`config.mk`:
```
export PLATFORM = ihp-sg13g2
export DESIGN_NAME = resp_packet_tx
export DESIGN_NICKNAME = d
export VERILOG_FILES = /design/src/rtl/resp_packet_tx.sv
export SDC_FILE = /design/constraint.sdc
export NUM_CORES = 1
export LEC_CHECK = 0
export BUFFER_PORTS_ARGS = -buffer_cell sg13g2_buf_4
export CAP_MARGIN = 20
export CORE_MARGIN = 24
export CORE_UTILIZATION = 28
export DETAILED_ROUTE_END_ITERATION = 6
export PLACE_DENSITY = 0.6
export SLEW_MARGIN = 5
export SYNTH_ARGS = -nofsm -noshare
export SYNTH_HDL_FRONTEND = slang
export SYNTH_SLANG_ARGS = --single-unit
```
`constraint.sdc`:
```
create_clock -name clk -period 1.45 [get_ports clk]
set_input_delay 0.2175 -clock clk [delete_from_list [all_inputs] [get_ports clk]]
set_output_delay 0.2175 -clock clk [all_outputs]
set_load 0.02 [all_outputs]
```
`src/rtl/resp_packet_tx.sv`:
```
// Return-path packet transmitter: buffers one byte response per port, arbitrates
// round-robin and emits 13-bit even-parity packets on a valid/ready link.
module resp_packet_tx #(
    parameter int CNT_W = 16
) (
    input  logic             clk,
    input  logic             rst,
    input  logic [3:0]       in_valid,
    output logic [3:0]       in_ready,
    input  logic [7:0]       in_type,
    input  logic [31:0]      in_data,
    output logic [12:0]      packet,
    output logic             valid,
    input  logic             ready,
    output logic [CNT_W-1:0] tx_count
);

    logic [3:0] full;
    logic [1:0] type_q [4];
    logic [7:0] data_q [4];
    logic [1:0] rr_ptr;

    logic        can_load;
    logic        grant_found;
    logic [1:0]  grant_idx;
    logic [1:0]  search_idx;
    logic [11:0] grant_body;
    logic [12:0] grant_packet;

    // in_ready depends only on registered state and reset, never on in_valid.
    assign in_ready = {4{rst}} & ~full;
    assign can_load = ~valid | ready;

    always_comb begin
        grant_found = 1'b0;
        grant_idx   = 2'd0;
        search_idx  = 2'd0;
        for (int k = 0; k < 4; k++) begin
            search_idx = rr_ptr + 2'(k);
            if (!grant_found && full[search_idx]) begin
                grant_found = 1'b1;
                grant_idx   = search_idx;
            end
        end
    end

    assign grant_body   = {data_q[grant_idx], type_q[grant_idx], grant_idx};
    assign grant_packet = {^grant_body, grant_body};

    always_ff @(posedge clk or negedge rst) begin
        if (!rst) begin
            full     <= 4'h0;
            rr_ptr   <= 2'd0;
            packet   <= 13'h0;
            valid    <= 1'b0;
            tx_count <= '0;
            for (int i = 0; i < 4; i++) begin
                type_q[i] <= 2'd0;
                data_q[i] <= 8'd0;
            end
        end else begin
            if (valid && ready) begin
                tx_count <= tx_count + CNT_W'(1);
            end

            if (can_load) begin
                if (grant_found) begin
                    packet <= grant_packet;
                    valid  <= 1'b1;
                    rr_ptr <= grant_idx + 2'd1;
                end else begin
                    valid  <= 1'b0;
                end
            end

            // A granted slot has in_ready low, so load and clear never collide.
            for (int i = 0; i < 4; i++) begin
                if (in_valid[i] && in_ready[i]) begin
                    full[i]   <= 1'b1;
                    type_q[i] <= in_type[2*i +: 2];
                    data_q[i] <= in_data[8*i +: 8];
                end else if (can_load && grant_found && grant_idx == 2'(i)) begin
                    full[i]   <= 1'b0;
                end
            end
        end
    end

endmodule

```
`ihp-sg13g2_excerpts/config.mk`:
```
# From ihp-sg13g2/config.mk (excerpt)
# The design's config.mk overrides what is set with ?=.
export DONT_USE_CELLS += \
sg13g2_lgcp_1 \
sg13g2_sighold \
sg13g2_slgcp_1 \
sg13g2_dfrbp_2
export CORE_MARGIN ?= 17.5
export PLACE_DENSITY ?= 0.65
export MIN_ROUTING_LAYER    ?= Metal2
export MAX_ROUTING_LAYER    ?= Metal5
```
`ihp-sg13g2_excerpts/tech.lef`:
```
# From ihp-sg13g2/lef/sg13g2_tech.lef (excerpt)
LAYER Metal2
  TYPE ROUTING ;
  DIRECTION VERTICAL ;
  PITCH 0.48 ;
  WIDTH 0.20 ;
END Metal2
LAYER Metal3
  TYPE ROUTING ;
  DIRECTION HORIZONTAL ;
  PITCH 0.42 ;
  WIDTH 0.20 ;
END Metal3
LAYER Metal4
  TYPE ROUTING ;
  DIRECTION VERTICAL ;
  PITCH 0.48 ;
  WIDTH 0.20 ;
END Metal4
LAYER Metal5
  TYPE ROUTING ;
  DIRECTION HORIZONTAL ;
  PITCH 0.42 ;
  WIDTH 0.20 ;
END Metal5
# From ihp-sg13g2/lef/sg13g2_stdcell.lef (excerpt)
SITE CoreSite
  CLASS CORE ;
  SIZE 0.48 BY 3.78 ;
END CoreSite
```
`ihp-sg13g2_excerpts/setRC.tcl`:
```
# From ihp-sg13g2/setRC.tcl (excerpt)
# kohm/um and pF/um, for estimates until the routed wires are extracted.
set_layer_rc -layer Metal2 -resistance 2.53519E-03 -capacitance 1.69121E-04
set_layer_rc -layer Metal3 -resistance 1.54329E-03 -capacitance 1.82832E-04
set_layer_rc -layer Metal4 -resistance 6.31424E-04 -capacitance 1.66454E-04
set_layer_rc -layer Metal5 -resistance 6.84051E-04 -capacitance 8.57431E-05
set_wire_rc -signal -resistance 2.07259E-03 -capacitance 1.73072E-04
set_wire_rc -clock -resistance 2.48603E-03 -capacitance 1.44812E-04
```
`ihp-sg13g2_excerpts/cells.lib`:
```
/* An excerpt, not the whole library; the values are those that the flow read. Cells: for some kinds
   of gate, the type with the most instances after synthesis of run 1. It also covers part of the
   worst setup path after layout of run 1. Delay tables are given for some arcs of that path. Where
   several tables fit an arc's edges, the slowest sets its delay; tables that set no delay on this
   path are left out. Other cells, attributes and tables are omitted. */
/* ihp-sg13g2/lib/sg13g2_stdcell_typ_1p20V_25C.lib */
library (sg13g2_stdcell_typ_1p20V_25C) {
  delay_model : table_lookup;
  capacitive_load_unit (1,pf);
  leakage_power_unit : "1pW";
  time_unit : "1ns";
  voltage_unit : "1V";
  input_threshold_pct_fall : 50;
  input_threshold_pct_rise : 50;
  nom_temperature : 25;
  nom_voltage : 1.2;
  output_threshold_pct_fall : 50;
  output_threshold_pct_rise : 50;
  slew_lower_threshold_pct_fall : 20;
  slew_lower_threshold_pct_rise : 20;
  slew_upper_threshold_pct_fall : 80;
  slew_upper_threshold_pct_rise : 80;
  operating_conditions (sg13g2_stdcell_typ_1p20V_25C) {
    process : 1;
    temperature : 25;
    voltage : 1.2;
  }
  lu_table_template (TIMING_DELAY_7x7ds1) {
    variable_1 : input_net_transition;
    variable_2 : total_output_net_capacitance;
  }
  cell (sg13g2_a22oi_1) {
    area : 10.8486;
    pin (Y) {
      direction : "output";
      function : "!((A1*A2)+(B1*B2))";
      timing () {
        related_pin : "B1";
        timing_sense : negative_unate;
        timing_type : combinational;
        when : "(A1 * !A2)";
        cell_rise (TIMING_DELAY_7x7ds1) {
          index_1 ("0.0186, 0.0966, 0.174, 0.3294, 0.6408, 1.263, 2.5074");
          index_2 ("0.001, 0.0234, 0.039, 0.0648, 0.108, 0.18, 0.3");
          values ( \
            "0.0570122, 0.189285, 0.279486, 0.428416, 0.677611, 1.09264, 1.78424", \
            "0.0875936, 0.225227, 0.315707, 0.46484, 0.714441, 1.12967, 1.82213", \
            "0.108453, 0.259634, 0.350844, 0.499918, 0.749359, 1.16515, 1.85599", \
            "0.1374, 0.321113, 0.41991, 0.572738, 0.822456, 1.23777, 1.92887", \
            "0.176961, 0.416226, 0.535882, 0.70812, 0.969771, 1.38781, 2.07851", \
            "0.227735, 0.547114, 0.701041, 0.916426, 1.22169, 1.67299, 2.37297", \
            "0.292571, 0.718108, 0.926576, 1.20906, 1.60081, 2.14383, 2.92616" \
          );
        }
      }
    }
    pin (A1) {
      direction : "input";
      capacitance : 0.00310361;
    }
    pin (A2) {
      direction : "input";
      capacitance : 0.00309569;
    }
    pin (B1) {
      direction : "input";
      capacitance : 0.00303787;
    }
    pin (B2) {
      direction : "input";
      capacitance : 0.00301539;
    }
  }
  cell (sg13g2_buf_2) {
    area : 9.072;
    pin (X) {
      direction : "output";
      function : "A";
      timing () {
        related_pin : "A";
        timing_sense : positive_unate;
        timing_type : combinational;
        cell_rise (TIMING_DELAY_7x7ds1) {
          index_1 ("0.0186, 0.0966, 0.174, 0.3294, 0.6408, 1.263, 2.5074");
          index_2 ("0.001, 0.0468, 0.078, 0.1296, 0.216, 0.36, 0.6");
          values ( \
            "0.0560683, 0.126202, 0.169967, 0.241918, 0.362315, 0.562233, 0.895548", \
            "0.0935084, 0.164723, 0.20844, 0.280341, 0.400506, 0.601202, 0.934418", \
            "0.117733, 0.190429, 0.234213, 0.306203, 0.42641, 0.626761, 0.960431", \
            "0.152792, 0.229717, 0.272788, 0.344359, 0.46425, 0.664215, 0.997503", \
            "0.200937, 0.287749, 0.330368, 0.401223, 0.520785, 0.719891, 1.05289", \
            "0.26609, 0.368462, 0.411913, 0.48229, 0.601108, 0.800279, 1.13212", \
            "0.354724, 0.48041, 0.528316, 0.600564, 0.719995, 0.917843, 1.24889" \
          );
        }
      }
    }
    pin (A) {
      direction : "input";
      capacitance : 0.00261926;
    }
  }
  cell (sg13g2_dfrbpq_1) {
    area : 48.9888;
    cell_leakage_power : 510.516;
    pin (Q) {
      direction : "output";
      function : "IQ";
    }
    pin (CLK) {
      direction : "input";
      capacitance : 0.00276968;
    }
    pin (D) {
      direction : "input";
      capacitance : 0.00141962;
    }
    pin (RESET_B) {
      direction : "input";
      capacitance : 0.00508666;
    }
    ff (IQ,IQN) {
      clear : "RESET_B'";
      clocked_on : "CLK";
      next_state : "D";
    }
  }
  cell (sg13g2_mux2_1) {
    area : 18.144;
    cell_leakage_power : 246.339;
    pin (X) {
      direction : "output";
      function : "(!S*A0)+(S*A1)";
    }
    pin (A0) {
      direction : "input";
      capacitance : 0.00278055;
    }
    pin (A1) {
      direction : "input";
      capacitance : 0.00288461;
    }
    pin (S) {
      direction : "input";
      capacitance : 0.00505031;
    }
  }
  cell (sg13g2_nand3_1) {
    area : 9.072;
    pin (Y) {
      direction : "output";
      function : "!(A*B*C)";
      timing () {
        related_pin : "C";
        timing_sense : negative_unate;
        timing_type : combinational;
        cell_fall (TIMING_DELAY_7x7ds1) {
          index_1 ("0.0186, 0.0966, 0.174, 0.3294, 0.6408, 1.263, 2.5074");
          index_2 ("0.001, 0.0234, 0.039, 0.0648, 0.108, 0.18, 0.3");
          values ( \
            "0.0571511, 0.192513, 0.285443, 0.439264, 0.696317, 1.12471, 1.839", \
            "0.0828929, 0.223763, 0.317191, 0.471129, 0.728545, 1.15743, 1.87152", \
            "0.099889, 0.250183, 0.344842, 0.499122, 0.756678, 1.18554, 1.8998", \
            "0.123249, 0.295429, 0.395541, 0.55316, 0.811579, 1.24064, 1.95658", \
            "0.153729, 0.37037, 0.482429, 0.65214, 0.919915, 1.35218, 2.06685", \
            "0.191117, 0.4857, 0.621321, 0.817591, 1.11162, 1.56554, 2.29138", \
            "0.248953, 0.650458, 0.832689, 1.07665, 1.42319, 1.93123, 2.70611" \
          );
        }
      }
    }
    pin (A) {
      direction : "input";
      capacitance : 0.00287977;
    }
    pin (B) {
      direction : "input";
      capacitance : 0.00300949;
    }
    pin (C) {
      direction : "input";
      capacitance : 0.00297917;
    }
  }
  cell (sg13g2_xnor2_1) {
    area : 14.5152;
    cell_leakage_power : 194.767;
    pin (Y) {
      direction : "output";
      function : "!(A^B)";
    }
    pin (A) {
      direction : "input";
      capacitance : 0.00562179;
    }
    pin (B) {
      direction : "input";
      capacitance : 0.00508831;
    }
  }
}
```
The excerpt's cells in the synthesized netlist of run 1
cells by type
  cell type         number  area (um^2)
  dfrbpq_1          76      3723.1
  mux2_1            52      943.5
  xnor2_1           18      261.3
  a22oi_1           2       21.7
  nand3_1           2       18.1
  other types (20)  92      1179.4
  total             242     6147.1

Cell delays on the worst setup path of the routed design of run 1
Extracted parasitics: loads include the wires, and delays are computed at the effective capacitance, not at the whole load.

start of the path
  path kind = reg-to-reg
  launch clock arrival = 0.2890 ns

arc by arc
  cell type  arc     edge in and out  input wire delay (ns)  input slew (ns)  output load (pF)  arc delay (ns)  arrival at the output (ns)
  dfrbpq_2   CLK->Q  rise->fall       0.0000                 0.0282           0.0111            0.1851          0.4741
  buf_2      A->X    fall->fall       0.0001                 0.0305           0.0091            0.0775          0.5517
  nand2b_1   B->Y    fall->rise       0.0001                 0.0270           0.0060            0.0439          0.5957
  nand3_1    C->Y    rise->fall       0.0000                 0.0390           0.0043            0.0842          0.6800
  a22oi_1    B1->Y   fall->rise       0.0000                 0.0677           0.0092            0.1257          0.8057
  buf_2      A->X    rise->rise       0.0001                 0.1165           0.0176            0.1256          0.9314
  mux4_1     S0->X   rise->fall       0.0002                 0.0489           0.0114            0.2478          1.1795
  xnor2_1    B->Y    fall->fall       0.0001                 0.0631           0.0085            0.1210          1.3006
  xnor2_1    B->Y    fall->fall       0.0001                 0.0693           0.0058            0.1124          1.4132
  xnor2_1    B->Y    fall->fall       0.0000                 0.0576           0.0068            0.1120          1.5252
  xnor2_1    B->Y    fall->fall       0.0001                 0.0623           0.0032            0.0989          1.6241
  mux2_1     A1->X   fall->fall       0.0000                 0.0461           0.0017            0.1106          1.7348

at the end point
  arrival = 1.7348 ns
  required time = 1.6241 ns
  slack = -0.1106 ns

==> results.cfg, run 1 <==
[run_status]
run_status = complete, but fails checks
violations = fanout limit, setup timing

[synth]
synthMuxAreaShare_pct = 22.2
synth-simple-area-share_pct = 5.81
syn_nets = 289
synth-xor-area-share_pct = 6.14
synth_comb_area_leader = multiplexers
yosysUniqueCellTypes = 25
syn_inst = 242
yosysWarnings = 1
synth_top_area_share_pct = 60.6
syn-cell-area_um2 = 6150
seq_area_frac_synth_pct = 60.6
yosys.area.top_type = dfrbpq_1
ys_ff_latch = 76
synthTopCellsByArea = dfrbpq_1 61%, mux2_1 15%, mux4_1 6.8%, xnor2_1 4.3%, xor2_1 1.9%
synth.avg_cell_area_um2 = 25.4
synth-compound-area-share_pct = 1.98

[sta]
finalHoldViolCount = 0
whs_ns = 0.115
period_minus_slack_ns = 1.56
tightest_slew_ns = 0.319
final-setup-viol-count = 1
max-slew-margin-rel_pct = 87.3
drv_fanout = 1
rsz0062_at_grt = yes
finalMaxSlewViolations = 0
worst_slack_ns = -0.111
max_freq_mhz = 641
period_share_pct = 108
worst_clock_skew_ns = 0.00458

[routing]
postRouteAntennaNets = 0
wl_per_cell_um = 32.4
vias_per_cell = 5.58
vias = 2270
route.detailed.drc = 0
drt_wl_total_mm = 13.2
drt-pass1-iter-count = 4
drtIter0Drc = 75

[placement]
port_buffers = 80
post_dp_cell_area_um2 = 7660
place_inst = 370
gp_congestion = 0.519
dpl.hpwl_mm = 10.4

[critical_path]
rr_startpoint = full[0]
r2r_cells = 11
setup.worst_path.class = reg2reg
crit_start = full[0]
worstPathCellList = buf_2 > nand2b_1 > nand3_1 > a22oi_1 > buf_2 > mux4_1 > xnor2_1 > xnor2_1 > xnor2_1 > xnor2_1 > mux2_1
crit_arrival_ns = 1.73
rrSetupSlack_ns = -0.11
worstPathRequired_ns = 1.62
critPathBufInv = 2
crit_path_end_kind = flip-flop
cp_common_cell = xnor2_1
max_stage_delay_ns = 0.25
critPathSlowestCell = mux4_1
r2r_end = packet[12]
path_max_fanout = 3
critPathLaunchType = flip-flop
crit_family = XOR/XNOR gates

[hold_path]
hold_path_class = in2reg
worstHoldStart = in_type[2]
hold_end = type_q[4]
hold-path-cell-count = 2

[die]
core_area_um2 = 21200
die_h_um = 196
n_tap_cell = 0
ios = 81
dieWidth_um = 196
start_util_pct = 28.9
rows = 38
die-area_um2 = 38500

[power_and_ir_drop]
p_per_area_nw_per_um2 = 1260
total_power_mw = 10.8
ir_drop_v = 0.0241
leakage_nw = 866

[cells_and_area]
drive_gt1_share_pct = 29.2
final_cell_area_um2 = 8570
syn2layout_area_growth_pct = 39.4
postLayoutCoreUtil_pct = 40.3
seq_area_um2 = 3730
fin_cells = 407
diodes = 0
multi_input_area_um2 = 2230
final_nets = 441
n_fill_cell = 1270

[clocking]
clk_path_buf_depth = 2
htreeDepth = 4
hold_buffers = 0
cts.clk_slew.worst_paths_ns = 0.03
cts_sinks = 76
worstSkewPairLatency_ns = 0.29
cts_tree = done
cts_root_buffer = buf_8
numCtsBuffers = 17

[grt]
grt_max_degree = 17
grt_overflow = 0
grt_usage_pct = 4.77
antenna_found_initial = 0
grt_pass1_wl_mm = 19.7
grt_pass1_vias = 2533

[run]
drv_cap = 0
-- report_power, final --
group	internal (mW)	total [mW]	switching, mW
Combinational	2.34	3.81	1.48
Sequential	4.16	4.54	0.382
Clock	1.74	2.47	0.727
-- synth_stat cells, drive strengths merged --
master  count
nor4        1
or3         1
nand2      15
mux4       11
and3        2
mux2       52
o21ai       8
nand2b      3
nor2        3
inv        14
nand4       2
xor2        8
a21oi       3
a22oi       2
nor2b       6
dfrbpq     76
xnor2      18
or2         2
buf        10
nand3       2
and2        2
nor3        1
-- final cells by class --
type	instances	area share [%]
clock inverter	4	0.254
multi-input combinational	142	26.0
clock buffer	28	9.68
timing repair buffer	143	19.7
inverter	14	0.889
sequential	76	43.5
-- metal layers --
metal   part of all wire [%]  routed length, um  up-vias  track usage (%)
Metal5                     0                  0        -                0
Metal3                    46               6100       17             7.97
Metal1                     -                  -     1236                -
Metal2                    53               6990     1017             11.5
Metal4                  0.60                 79        0                0
-- worst max-delay path by stage --
stage,to,slack [ns],depth (start not counted)
after global routing,packet[12],-0.22,11
after global placement,packet[12],-0.10,10
after detailed placement,packet[12],-0.13,10
after CTS,packet[12],-0.11,10
final,packet[12],-0.11,11
after floorplan,packet[12],-0.02,10
-- through the flow --
step | TNS [ns] | setup WS [ns]
global placement | -0.130 | -0.102
CTS | -0.114 | -0.114
finish | -0.111 | -0.111
global route | -0.323 | -0.225
floorplan | -0.0228 | -0.0228
detailed placement | -0.204 | -0.130
-- placed cells by master (no fill, tap or decap), drive strengths merged, types with 6 or more instances in the layout --
| cell type | n |
|---|---|
| o21ai | 8 |
| nor2b | 6 |
| nand2 | 15 |
| xor2 | 8 |
| mux4 | 11 |
| mux2 | 52 |
| inv | 18 |
| dfrbpq | 76 |
| xnor2 | 18 |
| buf | 171 |
-- timing repair --
item                                    4_1_cts  5_1_grt
setup buffers                                 1        4
gates resized for setup                       1        5
pin swaps                                     2        7
cloned                                        0        0
endpoints found under the setup margin        1        5
-- sequential cells by signal (all words and copies together), names as in the netlist --
| signal | cells |
|---|---|
| data_q | 32 |
| full | 4 |
| packet | 13 |
| rr_ptr | 2 |
| tx_count | 16 |
| type_q | 8 |
| valid | 1 |
-- cells by family (layout without fill, tap and decap cells) --
kind of cell / after synthesis / in the layout
DFF: 76 / 76
muxes: 63 / 63
and+or+nand+nor: 40 / 40
xor gates and xnor gates: 26 / 26
buffers and inverters: 24 / 189
AOI/OAI and AO/OA: 13 / 13
No activity file was read; power rests on OpenSTA's default activity.
==> run 2, diff against run 1 <==
Settings changed: CORE_UTILIZATION 28 to 29, PLACE_DENSITY 0.6 to 0.61.
==> results.cfg, run 2 (synthesized netlist as in run 1, its figures left out) <==
[cells_and_area]
layout_common_cells = 80 x buf_4, 72 x dfrbpq_1, 65 x buf_1
syn2layout_area_growth_pct = 40.2
final_nets = 443
layout_commonest_cell = buf_4
largestRegisters = data_q x32, tx_count x16, packet x13
drive_gt1_share_pct = 28.4
postLayoutCoreUtil_pct = 42.4
n_fill_cell = 1186
diodes = 0
largest_reg_flops = 32
top_register = data_q

[routing]
route.detailed.drc = 0
vias = 2284
wl_per_cell_um = 31.2
postRouteAntennaNets = 0
metal4_length_um = 165
wl_metal2_mm = 6.77
drt_wl_total_mm = 12.8
drtIter0Drc = 106
drt-pass1-iter-count = 4
wl_metal3_mm = 5.83
vias_per_cell = 5.58

[die]
start_util_pct = 30.2
rows = 37
ios = 81
n_tap_cell = 0
dieWidth_um = 194
die_h_um = 194
core_area_um2 = 20300
die-area_um2 = 37500

[hold_path]
hold_path_class = in2reg
hold_end = valid
worstHoldStart = ready
hold-path-cell-count = 2

[critical_path]
rr_startpoint = full[0]
critPathLaunchType = flip-flop
path_max_fanout = 3
r2r_end = packet[12]
crit_arrival_ns = 1.81
r2r_cells = 11
rrSetupSlack_ns = -0.18
worstPathRequired_ns = 1.63
crit_path_end_kind = flip-flop
setup.worst_path.class = reg2reg

[clocking]
cts_tree = done
clk_path_buf_depth = 2
hold_buffers = 0
numCtsBuffers = 17
cts_root_buffer = buf_8
cts_sinks = 76
htreeDepth = 4
worstSkewPairLatency_ns = 0.29
cts.clk_slew.worst_paths_ns = 0.03

[sta]
max-slew-margin-rel_pct = 88.7
drv_fanout = 1
period_share_pct = 113
worst_slack_ns = -0.182
max_freq_mhz = 613
period_minus_slack_ns = 1.63
worst_clock_skew_ns = 0.00237
whs_ns = 0.0936
final-setup-viol-count = 1
finalHoldViolCount = 0
rsz0062_at_grt = yes
tightest_slew_ns = 0.282
finalMaxSlewViolations = 0

[grt]
grt_pass1_vias = 2578
grt_pass1_wl_mm = 18.6
grt_max_degree = 17
antenna_found_initial = 0
grt_usage_pct = 4.69
grt_overflow = 0

[placement]
dpl.hpwl_mm = 10.3
port_buffers = 80
gp_congestion = 0.509

[power_and_ir_drop]
leakage_nw = 810
ir_drop_v = 0.0251
p_per_area_nw_per_um2 = 1270

[run_status]
run_status = complete, but fails checks
violations = fanout limit, setup timing

[run]
drv_cap = 0
-- run 2: worst max-delay path: stages (launching register included) --
cell and delay [ns]:
dfrbpq_2 0.19, buf_1 0.07, nand2b_1 0.04, nand3_1 0.09, a22oi_1 0.19, buf_8 0.13
mux4_1 0.25, xnor2_1 0.11, xnor2_1 0.12, xnor2_1 0.11, xnor2_1 0.10, mux2_1 0.11
-- run 2: where the power goes --
part / internal [mW] / switching (mW)
combinational: 2.45 / 1.47
sequential: 4.16 / 0.379
clock: 1.74 / 0.726
total: 8.36 / 2.58
-- run 2: repair_timing --
action,CTS,global route
endpoints found under the setup margin,1,5
resized for setup,3,1
setup buffers,4,2
pin swaps,5,3
-- run 2: routing by layer --
layer   vias to the layer above  GRT usage (%)  share of wire [%]
Metal3                       32           7.91                 46
Metal2                     1016           11.2                 53
Metal5                        -              0                  0
Metal1                     1236              -                  -
Metal4                        0              0                1.3
-- run 2: cell type report --
| class | count | area, um2 | area share (%) |
|---|---|---|---|
| Sequential cell | 76 | 3730 | 43.3 |
| Multi-Input combinational cell | 142 | 2230 | 25.8 |
| Timing Repair Buffer | 145 | 1730 | 20.1 |
| Clock buffer | 28 | 829 | 9.62 |
| Inverter | 14 | 76.2 | 0.884 |
| Clock inverter | 4 | 21.8 | 0.253 |
-- run 2: how the worst max path moves through the flow --
stage	slack, ns	startpoint	cells past startpoint	endpoint
finish	-0.18	full[0]	11	packet[12]
global route	-0.29	full[0]	11	packet[12]
CTS	-0.18	full[0]	11	packet[12]
detailed placement	-0.18	full[0]	11	packet[12]
global placement	-0.15	full[0]	10	packet[12]
floorplan	-0.02	full[0]	10	packet[12]
-- run 2: stage by stage --
stage               total power, mW  area (um2)  cells  setup WS [ns]  TNS (ns)
floorplan                      7.18        6150    242        -0.0228   -0.0228
global placement               8.46        7710    371         -0.150    -0.157
detailed placement             8.49        7710    371         -0.182    -0.210
CTS                            11.0        8600    407         -0.177    -0.177
global route                   11.5        8620    409         -0.293    -0.455
finish                         10.9        8620    409         -0.182    -0.182
==> run 3, diff against run 2 <==
Settings changed: MAX_ROUTING_LAYER set to Metal4, SLEW_MARGIN 5 to unset.
==> results.cfg, run 3 (synthesized netlist as in run 1, its figures left out) <==
[run_status]
run_status = complete, but fails checks
violations = fanout limit, setup timing

[sta]
rsz0062_at_grt = yes
tightest_slew_ns = 0.280
period_minus_slack_ns = 1.63
worst_slack_ns = -0.183
drv_fanout = 1
finalHoldViolCount = 0
max_freq_mhz = 613
whs_ns = 0.0929
finalMaxSlewViolations = 0
final-setup-viol-count = 1
period_share_pct = 113
worst_clock_skew_ns = 0.00459
max-slew-margin-rel_pct = 88.8

[clocking]
cts_tree = done
cts_root_buffer = buf_8
hold_buffers = 0
htreeDepth = 4
worstSkewPairLatency_ns = 0.29
cts_sinks = 76
numCtsBuffers = 17
cts.clk_slew.worst_paths_ns = 0.03
clk_path_buf_depth = 2

[critical_path]
path_max_fanout = 3
rr_startpoint = full[0]
rrSetupSlack_ns = -0.18
crit_arrival_ns = 1.81
r2r_cells = 11
crit_path_end_kind = flip-flop
crit_start = full[0]
critPathCapture = packet[12]
setup.worst_path.class = reg2reg
critPathLaunchType = flip-flop
worstPathRequired_ns = 1.62
r2r_end = packet[12]

[die]
die_h_um = 194
rows = 37
start_util_pct = 30.2
die-area_um2 = 37500
ios = 81
n_tap_cell = 0
core_area_um2 = 20300
dieWidth_um = 194

[cells_and_area]
layout_commonest_cell = buf_4
top_register = data_q
diodes = 0
drive_gt1_share_pct = 28.4
final_nets = 443
largest_reg_flops = 32
syn2layout_area_growth_pct = 40.2
largestRegisters = data_q x32, tx_count x16, packet x13
layout_common_cells = 80 x buf_4, 72 x dfrbpq_1, 65 x buf_1

[grt]
grt_overflow = 0
grt_max_degree = 17
grt_pass1_wl_mm = 18.7
grt_pass1_vias = 2593
antenna_found_initial = 0
grt_usage_pct = 6.49

[placement]
dpl.hpwl_mm = 10.3
port_buffers = 80
gp_congestion = 0.632

[power_and_ir_drop]
p_per_area_nw_per_um2 = 1270
ir_drop_v = 0.0250
total_power_mw = 10.9
leakage_nw = 810

[routing]
drtIter0Drc = 93
vias_per_cell = 5.64
metal4_length_um = 183
drt-pass1-iter-count = 4
route.detailed.drc = 0
wl_per_cell_um = 31.2
wl_metal2_mm = 6.74
vias = 2305
postRouteAntennaNets = 0
drt_wl_total_mm = 12.7
wl_metal3_mm = 5.82
top_layer = Metal4

[hold_path]
hold_path_class = in2reg

[run]
drv_cap = 0
## run 3: cell counts in the layout (fill, tap and decap cells not counted)
No cell type changed its count.
## run 3: final cells by class
cell class              count  area (um2)
clock buffers              28         829
clock inverters             4        21.8
fillers                  1185       11700
inverters                  14        76.2
multi-input cells         142        2230
flip-flops and latches     76        3730
repair buffers            145        1730
## run 3: metal layers
metal	up-vias	GRT usage, %
Metal1	1239	-
Metal2	1033	11.2
Metal3	33	7.86
Metal4	0	0
Metal5	-	-
## run 3: worst min path at each step
stage                     slack, ns            to  cells after the start    startpoint
after floorplan                0.30    data_q[15]                      1    data_q[15]
after CTS                      0.08         valid                      2         ready
after global placement         0.28  tx_count[11]                      1  tx_count[11]
after detailed placement       0.28  tx_count[15]                      1  tx_count[15]
after global routing           0.08    data_q[17]                      2    in_data[9]
final                          0.09         valid                      2         ready
## run 3: what timing repair did
| item | 4_1_cts | 5_1_grt |
|---|---|---|
| setup buffers | 4 | 2 |
| endpoints found under the hold margin | 0 | 0 |
| endpoints found under the setup margin | 1 | 5 |
| resized for setup | 3 | 1 |
| pin swaps | 5 | 3 |
## run 3: stage by stage
stage          utilization [%]  cells  worst slack, ns  area (um2)  setup TNS (ns)
2_1_floorplan                -    242          -0.0228        6150         -0.0228
5_1_grt                   42.4    409           -0.302        8620          -0.480
3_3_place_gp              37.9    371           -0.150        7710          -0.157
3_5_place_dp              37.9    371           -0.182        7710          -0.210
6_report                  42.4    409           -0.183        8620          -0.183
4_1_cts                   42.3    407           -0.177        8600          -0.177
## run 3: report_power, final
part	internal, mW	switching [mW]
Clock	1.74	0.722
Sequential	4.16	0.380
Combinational	2.45	1.47
## run 3: critical path, cell delays in order, from the launching register on
cell,delay (ns)
dfrbpq_2,0.19
buf_1,0.07
nand2b_1,0.04
nand3_1,0.09
a22oi_1,0.19
buf_8,0.13
mux4_1,0.25
xnor2_1,0.11
xnor2_1,0.12
xnor2_1,0.11
xnor2_1,0.10
mux2_1,0.11
